==> src/rtl/sub_pkg.sv <==
// Shared types and constants for the bit-serial subtractor and the
// arithmetic blocks' testbenches.
package sub_pkg;

  typedef enum logic [1:0] {
    IDLE  = 2'd0,
    SHIFT = 2'd1,
    DONE  = 2'd2
  } state_t;

  // 1-bit full subtractor, indexed by {x,y,bi}; each entry is {d,bo}
  localparam logic [7:0][1:0] FS_TABLE = '{
    2'b11,  // 111
    2'b00,  // 110
    2'b00,  // 101
    2'b10,  // 100
    2'b01,  // 011
    2'b11,  // 010
    2'b11,  // 001
    2'b00   // 000
  };

  localparam logic [1:0] FS_000 = 2'b00;
  localparam logic [1:0] FS_001 = 2'b11;
  localparam logic [1:0] FS_010 = 2'b11;
  localparam logic [1:0] FS_011 = 2'b01;
  localparam logic [1:0] FS_100 = 2'b10;
  localparam logic [1:0] FS_101 = 2'b00;
  localparam logic [1:0] FS_110 = 2'b00;
  localparam logic [1:0] FS_111 = 2'b11;

endpackage

==> src/rtl/full_subtractor_case.sv <==
// Combinational 1-bit full subtractor: x - y - bi -> difference d, borrow bo.
module full_subtractor_case
  import sub_pkg::*;
(
  input  logic x,
  input  logic y,
  input  logic bi,
  output logic d,
  output logic bo
);

  always_comb begin
    {d, bo} = FS_000;
    case ({x, y, bi})
      3'b000:  {d, bo} = FS_000;
      3'b001:  {d, bo} = FS_001;
      3'b010:  {d, bo} = FS_010;
      3'b011:  {d, bo} = FS_011;
      3'b100:  {d, bo} = FS_100;
      3'b101:  {d, bo} = FS_101;
      3'b110:  {d, bo} = FS_110;
      3'b111:  {d, bo} = FS_111;
      default: {d, bo} = FS_000;
    endcase
  end

endmodule

==> src/rtl/serial_subtractor.sv <==
// Bit-serial W-bit subtractor, LSB first, with valid/ready start and done
// handshakes. One result bit per clock through a single full subtractor.
module serial_subtractor
  import sub_pkg::*;
#(
  parameter int W = 8
) (
  input  logic         clk,
  input  logic         rst_n,
  input  logic         start_valid,
  output logic         start_ready,
  input  logic [W-1:0] a,
  input  logic [W-1:0] b,
  input  logic         bin,
  output logic [W-1:0] diff,
  output logic         bout,
  output logic         done_valid,
  input  logic         done_ready
);

  localparam int CW = $clog2(W + 1);

  state_t          state;
  logic [W-1:0]    sa, sb, res, res_nxt;
  logic            brw;
  logic [CW-1:0]   cnt;
  logic            d, bo, last;

  full_subtractor_case u_fs (
    .x  (sa[0]),
    .y  (sb[0]),
    .bi (brw),
    .d  (d),
    .bo (bo)
  );

  // result fills from the top so bit 0 lands in diff[0] after W shifts
  generate
    if (W == 1) begin : g_res1
      assign res_nxt = d;
    end else begin : g_resn
      assign res_nxt = {d, res[W-1:1]};
    end
  endgenerate

  assign last        = (cnt == CW'(W - 1));
  assign start_ready = (state == IDLE);
  assign done_valid  = (state == DONE);

  always_ff @(posedge clk or negedge rst_n) begin
    if (!rst_n) begin
      state <= IDLE;
      sa    <= '0;
      sb    <= '0;
      res   <= '0;
      brw   <= 1'b0;
      cnt   <= '0;
      diff  <= '0;
      bout  <= 1'b0;
    end else begin
      case (state)
        IDLE: begin
          if (start_valid) begin
            sa    <= a;
            sb    <= b;
            brw   <= bin;
            cnt   <= '0;
            state <= SHIFT;
          end
        end
        SHIFT: begin
          sa  <= sa >> 1;
          sb  <= sb >> 1;
          brw <= bo;
          res <= res_nxt;
          cnt <= cnt + CW'(1);
          // outputs only change here, so diff never shows partial results
          if (last) begin
            diff  <= res_nxt;
            bout  <= bo;
            state <= DONE;
          end
        end
        DONE: begin
          if (done_ready) state <= IDLE;
        end
        default: state <= IDLE;
      endcase
    end
  end

endmodule

==> config.mk <==
export PLATFORM = ihp-sg13g2
export DESIGN_NAME = serial_subtractor
export DESIGN_NICKNAME = d
export VERILOG_FILES = /design/src/rtl/sub_pkg.sv /design/src/rtl/full_subtractor_case.sv /design/src/rtl/serial_subtractor.sv
export SDC_FILE = /design/constraint.sdc
export NUM_CORES = 1
export LEC_CHECK = 0
export BUFFER_PORTS_ARGS = -buffer_cell sg13g2_buf_2
export CELL_PAD_IN_SITES_DETAIL_PLACEMENT = 1
export CELL_PAD_IN_SITES_GLOBAL_PLACEMENT = 2
export CORE_MARGIN = 35
export CORE_UTILIZATION = 30
export CTS_CLUSTER_SIZE = 4
export DETAILED_ROUTE_END_ITERATION = 7
export GPL_TIMING_DRIVEN = 0
export HOLD_SLACK_MARGIN = 0.12
export PLACE_DENSITY = 0.73
export SKIP_CTS_REPAIR_TIMING = 1
export SLEW_MARGIN = 15
export SYNTH_ARGS = -nofsm -noshare
export SYNTH_HDL_FRONTEND = slang
export SYNTH_SLANG_ARGS = --single-unit
==> constraint.sdc <==
create_clock -name clk -period 0.8 [get_ports clk]
set_input_delay 0.08 -clock clk [delete_from_list [all_inputs] [get_ports clk]]
set_output_delay 0.08 -clock clk [all_outputs]
set_load 0.02 [all_outputs]
==> results of run 1 <==
-- synth_stat cells (2+ instances only) --
master    count  share of area, %
o21ai_1       7               1.9
nor2b_1       2              0.56
or2_1         2              0.56
nor2_1        2              0.44
nand2b_1      4               1.1
buf_4         2              0.89
buf_8         2               1.4
inv_1         4              0.67
dfrbpq_1     39                59
mux2_1       46                26
nand3_1       4               1.1
xnor2_1       2              0.89
nand2_1       3              0.67
-- path summary, 6_finish.rpt --
| kind | startpoint | to | slack, ns | cells past startpoint |
|---|---|---|---|---|
| min | start_valid | sb[7] | 0.12 | 4 |
| min in group asynchronous | rst_n | sb[0] | 0.24 | 2 |
| max in group asynchronous | rst_n | bout | 0.26 | 3 |
| max reg2reg | cnt[0] | diff[2] | -0.28 | 5 |
| max | cnt[0] | diff[2] | -0.28 | 5 |
| min reg2reg | sb[7] | sb[7] | 0.31 | 2 |
-- placed cells by master (no fill, tap or decap), types with 2 or more instances in the layout --
master / n
mux2_1: 46
buf_4: 9
nand2b_1: 4
dfrbpq_1: 34
dlygate4sd3_1: 9
or2_1: 2
nand2_1: 3
nand3_1: 4
inv_1: 4
buf_2: 31
buf_16: 8
buf_1: 30
o21ai_1: 7
buf_8: 12
dfrbpq_2: 5
nor2_2: 3
xnor2_1: 2
-- kinds of logic (layout without fill, tap and decap cells) --
logic type,count (synthesis),in the layout,synth area share [%]
mux,47,47,26.18
buf+inv,10,104,4.614
compound gates,10,10,3.057
xor+xnor,2,2,0.8894
flops,39,39,58.53
simple gates,23,23,6.726
-- per-layer routing --
layer	share of wire [%]	wire length, µm	vias up	GRT usage [%]
Metal1	-	-	681	-
Metal2	62	4602	638	8.310
Metal3	36	2687	18	4.124
Metal4	1.2	89	0	0
Metal5	0	0	-	0
-- power by group --
group / switching [mW] / internal [mW]
Clock: 0.485 / 0.487
Combinational: 1.18 / 2.31
Sequential: 0.380 / 3.92
-- layout make-up --
type                    count  area (µm²)
clock inverters             1       5.443
plain buffers               6       185.1
fillers                   652        5630
multi-input cells          82        1225
clock buffers              14       166.9
repair buffers             79        1071
inverters                   4       34.47
flip-flops and latches     39        1920
-- worst reg2reg max path: cells and delay by family, from the launching register on --
kind | cells | stage delay (ns)
buffers and inverters | 2 | 0.20
DFF | 1 | 0.22
muxes | 1 | 0.15
and+or+nand+nor | 2 | 0.39
-- registers in the layout (all words and copies together) (netlist names) --
register and flops:
bout 1, brw 1, cnt 4, diff 8
res 7, sa 8, sb 8, state 2
-- stage by stage --
step | hold WS [ns] | setup TNS (ns) | worst slack, ns | cells
2_1_floorplan | 0.1768 | -0.7140 | -0.06235 | 131
6_report | 0.1208 | -5.493 | -0.2764 | 225
4_1_cts | 0.008767 | -10.63 | -0.4607 | 188
5_1_grt | 0.1285 | -6.878 | -0.3079 | 225
3_3_place_gp | 0.2502 | -2.919 | -0.1543 | 162
3_5_place_dp | 0.2588 | -9.602 | -0.4511 | 173
==> summary.md, run 1 <==
| Metric | Value |
|---|---|
| Crit path capture type | `flip-flop` |
| Row count | `26` |
| P per Cell Area | `about 1900 nW/µm²` |
| P&R area growth vs syn | `41.13%` |
| First-pass GRT wire length | `9820 µm` |
| Total GRT Usage | `between 2 and 3%` |
| Final WS setup | `-0.2764 ns` |
| # IOs | `32` |
| Tot Pwr | `8.763 mW` |
| Max VDD drop | `8939 µV` |
| Pins over their fanout limit | `0` |
| N_taps | `0` |
| Slowest stage delay, CP | `0.22 ns` |
| Max Cap Viol | `0` |
| Post-synthesis sequential area ratio | `58.53%` |
| Worst-margin pin slew | `0.2392 ns` |
| Initial core utilization | `31.89%` |
| First-pass DRT Iterations | `4` |
| Synth Warn # | `1` |
| Min-delay worst type | `input port to flip-flop` |
| Clock root buffer | `buf_4` |
| Critical Path Fanout Max | `8` |
| Normalized max-slew margin | `90.46%` |
| Final wirelength | `7380 µm` |
| Final Hold Viols | `0` |
| Critical Path AT | `roughly 1.2 ns` |
| Mapped Nets | `approximately 150` |
| CORE AREA | `10240 µm²` |
| Delay-heaviest family, CP | `simple AND/OR/NAND/NOR gates` |
| Share of cells above drive strength 1 | `between 30% and 40%` |
| Die Y | `174.3 µm` |
| Vias in the first global route | `roughly 1300` |
| Setup Skew | `0.004583 ns` |
| CP required | `0.92 ns` |
| Port Buffer Count | `31` |
| Largest net degree at the start of global routing | `9` |
| RSZ-0062 raised after global routing | `true` |
| Initial DRC count | `64` |
| Routed vias | `roughly 1300` |
| Clk Latency, worst-skew pair | `0.23 ns` |
| Remaining antenna violation count after routing | `0` |
| Crit path cell chain | `nand3_1 > nor3_2 > buf_8 > buf_16 > mux2_1` |
| Status | `finished with violations` |
| Drt drc | `0` |
| Clock Pin Slew Worst Setup and Hold Paths | `roughly 0.050 ns` |
| Startpoint types | `flip-flop` |
| DIE WIDTH | `approximately 170 µm` |
| Post-synth top flop | `dfrbpq_1` |
| Post-Syn Area | `3264 µm²` |
| Tmin final | `1.076 ns` |
| CTS tree | `done` |
| Final setup violating endpoints | `39` |
| Period utilisation layout | `134.5%` |
| Core Util, Final | `45.00%` |
| CTS sink count | `39` |
| Failing checks | `setup timing` |
| LEAKAGE | `375.8 nW` |
| Grt ovf | `0` |
| F_max | `929.0 MHz` |
| DP Area | `between 3000 and 4000 µm²` |
| Final HPWL DP | `5165 µm` |
| Placer Congestion | `slightly below 0.5` |
| Mean area per synthesized cell | `24.92 µm²` |
| Max Slew Vio Count | `0` |
| Vias per cell | `5.942` |
| Total CTS buffers | `9` |
| Worst Path Buf+Inv | `2` |
| Initial antenna violation count | `0` |
| Seq cells post-synth | `39` |
| Critical-path top delay cell | `dfrbpq_2` |
| Fin area | `4607 µm²` |
| Ant. Diodes | `0` |
| Mapped Cells | `131` |
| Nets | `242` |
| Max Buffers Root-to-Sink | `2` |
| Routed WL per cell | `32.80 µm` |
| Die ar. | `30380 µm²` |
| Yosys cell types | `25` |
| CP Class | `flip-flop to flip-flop` |
| H-tree lvl count | `3` |
Power figures use the tool's default switching activity.
==> run 2: changes to the inputs <==
--- a/config.mk
+++ b/config.mk
@@ -14,8 +14,10 @@
 export DETAILED_ROUTE_END_ITERATION = 7
 export GPL_TIMING_DRIVEN = 0
 export HOLD_SLACK_MARGIN = 0.12
-export PLACE_DENSITY = 0.73
+export PLACE_DENSITY_LB_ADDON = 0.1
+export RECOVER_POWER = 25
 export SKIP_CTS_REPAIR_TIMING = 1
+export SKIP_LAST_GASP = 1
 export SLEW_MARGIN = 15
 export SYNTH_ARGS = -nofsm -noshare
 export SYNTH_HDL_FRONTEND = slang
==> run 2 against run 1 <==
  * The run still ends with setup timing unresolved
  * Sequential power is essentially flat
  * Register-to-register slack gained 0.11 ns
  * Clock power grew 0.4%
  * Critical path type unchanged
  * Total power shrank 6.0%
  * Combinational power shrank 15%
  * Fmax grew 11%
  * Final cell count shrank 0.89%
  * Setup slack gained 0.11 ns
  * Clock skew grew 0.0010 ns
  * Routed wire length shrank 7.0%
  * Count of clock-buffer cells in the layout grew 1
  * Highest routed layer unchanged
  * Critical endpoint is now sa[4]
  * Largest cell class unchanged
==> summary.md, run 2 (synthesis gave the netlist of run 1 again) <==
| Metric | Value |
|---|---|
| Status | `finished with violations` |
| Failing checks | `setup timing` |
| Share of power burned in registers | `52.1% (+3.1 points)` |
| Routed vias | `1229 (-8.1%)` |
| Final Hold Viols | `0 (unchanged)` |
| Final cell count without fillers | `223 (-0.89%)` |
| Setup Skew | `0.005626 ns (+0.001043 ns)` |
| First-pass DRT Iterations | `4 (unchanged)` |
| Initial DRC count | `29 (-55%)` |
| WL Metal4 | `34 µm (-62%)` |
| Metal3 WL post-DR | `3332 µm (+24%)` |
| LEAKAGE | `385.6 nW (+2.6%)` |
| Final HPWL DP | `5031 µm (-2.6%)` |
| DP Cell Count | `174 (+0.58%)` |
| Initial antenna violation count | `0 (unchanged)` |
| Hold Path Stages | `3 (-1)` |
| CTS tree | `done` |
| Most frequent cells in the layout | `mux2_1, dfrbpq_1, buf_1` |
| Ant. Diodes | `0 (unchanged)` |
| Period utilisation layout | `121.2% (-13 points)` |
| Critical Path AT | `1.08 ns (-0.11 ns)` |
| F_max | `1031 MHz (+11%)` |
| Register area | `1920 µm² (unchanged)` |
| Share of cells above drive strength 1 | `30.04% (-2.8 points)` |
| Total GRT Usage | `2.961% (-0.038 points)` |
| Max Cap Viol | `0 (unchanged)` |
| # IOs | `32 (unchanged)` |
| H-tree lvl count | `3 (unchanged)` |
| Clock Pin Slew Worst Setup and Hold Paths | `0.04 ns (about the same)` |
| Most common cell after layout, fill and taps aside | `mux2_1` |
| Crit path capture type | `flip-flop` |
| Comb power frac | `36.0% (-3.9 points)` |
| Sw frac | `22.82% (-0.53 points)` |
| Normalized max-slew margin | `90.30% (-0.16 points)` |
| Initial core utilization | `31.89% (unchanged)` |
| Int Pwr | `6.357 mW (-5.4%)` |
| Slowest stage delay, CP | `0.24 ns (+0.02 ns)` |
| Area occupied by multi-input gates | `1214 µm² (-0.89%)` |
| Max VDD drop | `7813 µV (-13%)` |
| Most frequent cell on the critical path | `buf_16` |
| CORE AREA | `10240 µm² (unchanged)` |
| N_taps | `0 (unchanged)` |
| Vias per cell | `5.511 (-7.3%)` |
| DIE WIDTH | `174.3 µm (unchanged)` |
| Port Buffer Count | `31 (unchanged)` |
| Fillers | `654 (+0.31%)` |
| Die ar. | `30380 µm² (unchanged)` |
| Net Sw Power | `1.880 mW (-8.1%)` |
| Min-delay worst type | `input port to flip-flop` |
| P&R area growth vs syn | `35.35%` |
| Remaining antenna violation count after routing | `0 (unchanged)` |
| Grt ovf | `0 (unchanged)` |
| Row count | `26 (unchanged)` |
| CTS sink count | `39 (unchanged)` |
| Placer Congestion | `0.4959 (+2.2%)` |
| Drt drc | `0 (unchanged)` |
| Nets | `239 (-1.2%)` |
| P per Cell Area | `1865 nW/µm² (-2.0%)` |
| Pins over their fanout limit | `0 (unchanged)` |
| Tot Pwr | `8.237 mW (-6.0%)` |
| Max Slew Vio Count | `0 (unchanged)` |
| Critical Path Fanout Max | `8 (unchanged)` |
| Final hold slack | `0.1325 ns (+0.01169 ns)` |
| Crit path cell chain | `nor2_2 > or2_1 > buf_8 > buf_16 > buf_16 > mux2_1` |
| Reg2Reg Depth | `6 (+1)` |
| Total CTS buffers | `9 (unchanged)` |
| Max Buffers Root-to-Sink | `2 (unchanged)` |
| Top flop regs | `diff: 8 flops, sa: 8 flops, sb: 8 flops` |
| Die Y | `174.3 µm (unchanged)` |
| DP Area | `3640 µm² (+0.20%)` |
| Tmin final | `0.9699 ns (-0.1065 ns)` |
| Final WS setup | `-0.1699 ns (+0.1065 ns)` |
| Final wirelength | `6860 µm (-7.0%)` |
| Routed WL per cell | `30.76 µm (-6.2%)` |
| Clock share of power | `11.8% (+0.7 points)` |
| Vias in the first global route | `1368 (+2.0%)` |
| Startpoint types | `flip-flop` |
| RSZ-0062 raised after global routing | `true` |
| Worst-margin pin slew | `0.2431 ns (+0.003954 ns)` |
| CP Class | `flip-flop to flip-flop` |
| Final setup violating endpoints | `36 (-7.7%)` |
| Clk Latency, worst-skew pair | `0.23 ns (about the same)` |
| Fin area | `4418 µm² (-4.1%)` |
| Clock root buffer | `buf_4` |
| First-pass GRT wire length | `9576 µm (-2.5%)` |
| Critical-path top delay cell | `dfrbpq_2` |
| WL Metal2 | `3493 µm (-24%)` |
| Largest net degree at the start of global routing | `9 (unchanged)` |
| CP required | `0.91 ns (about the same)` |
## run 2: final timing paths
path / from / endpoint / slack [ns]
worst min register to register: sa[7] / sa[7] / 0.31
min in group asynchronous: rst_n / res[2] / 0.14
max in group asynchronous: rst_n / sb[2] / 0.07
worst min-delay path: a[2] / sa[2] / 0.13
worst max-delay path: state[0] / sa[4] / -0.17
worst max register to register: state[0] / sa[4] / -0.17
## run 2: power by group through the flow
stage,sequential [mW],combinational (mW),clock [mW]
2_1_floorplan,4.34,1.74,0
3_3_place_gp,4.31,2.33,0
3_5_place_dp,4.35,2.43,0
4_1_cts,4.32,2.45,1.02
5_1_grt,4.37,3.18,1.09
6_report,4.29,2.97,0.976
## run 2: worst max-delay path: cells and delay by family (launching register included)
family                 cells  cell delay, ns
AND/OR/NAND/NOR            2            0.25
flip-flops                 1            0.24
multiplexers               1            0.15
buffers and inverters      3            0.22
## run 2: layer usage
metal / vias to the layer above / track usage, % / part of all wire (%)
Metal3: 5 / 5.499 / 49
Metal2: 549 / 6.400 / 51
Metal4: 0 / 0 / 0.50
Metal1: 675 / - / -
Metal5: - / 0 / 0
## run 2: stage by stage
step / TNS, ns / util [%] / setup WS (ns)
finish: -4.239 / 43.16 / -0.1699
floorplan: -0.7140 / - / -0.06235
detailed placement: -13.05 / 35.55 / -0.4503
global route: -5.757 / 43.16 / -0.2197
CTS: -11.07 / 37.31 / -0.4578
global placement: -3.653 / 34.70 / -0.1704
## run 2: cell type report
type / instances / area share, %
sequential: 39 / 43.45
multi-input combinational: 82 / 27.47
timing repair buffer: 76 / 21.23
clock buffer: 15 / 3.942
buffer: 6 / 3.285
inverter: 4 / 0.4928
clock inverter: 1 / 0.1232
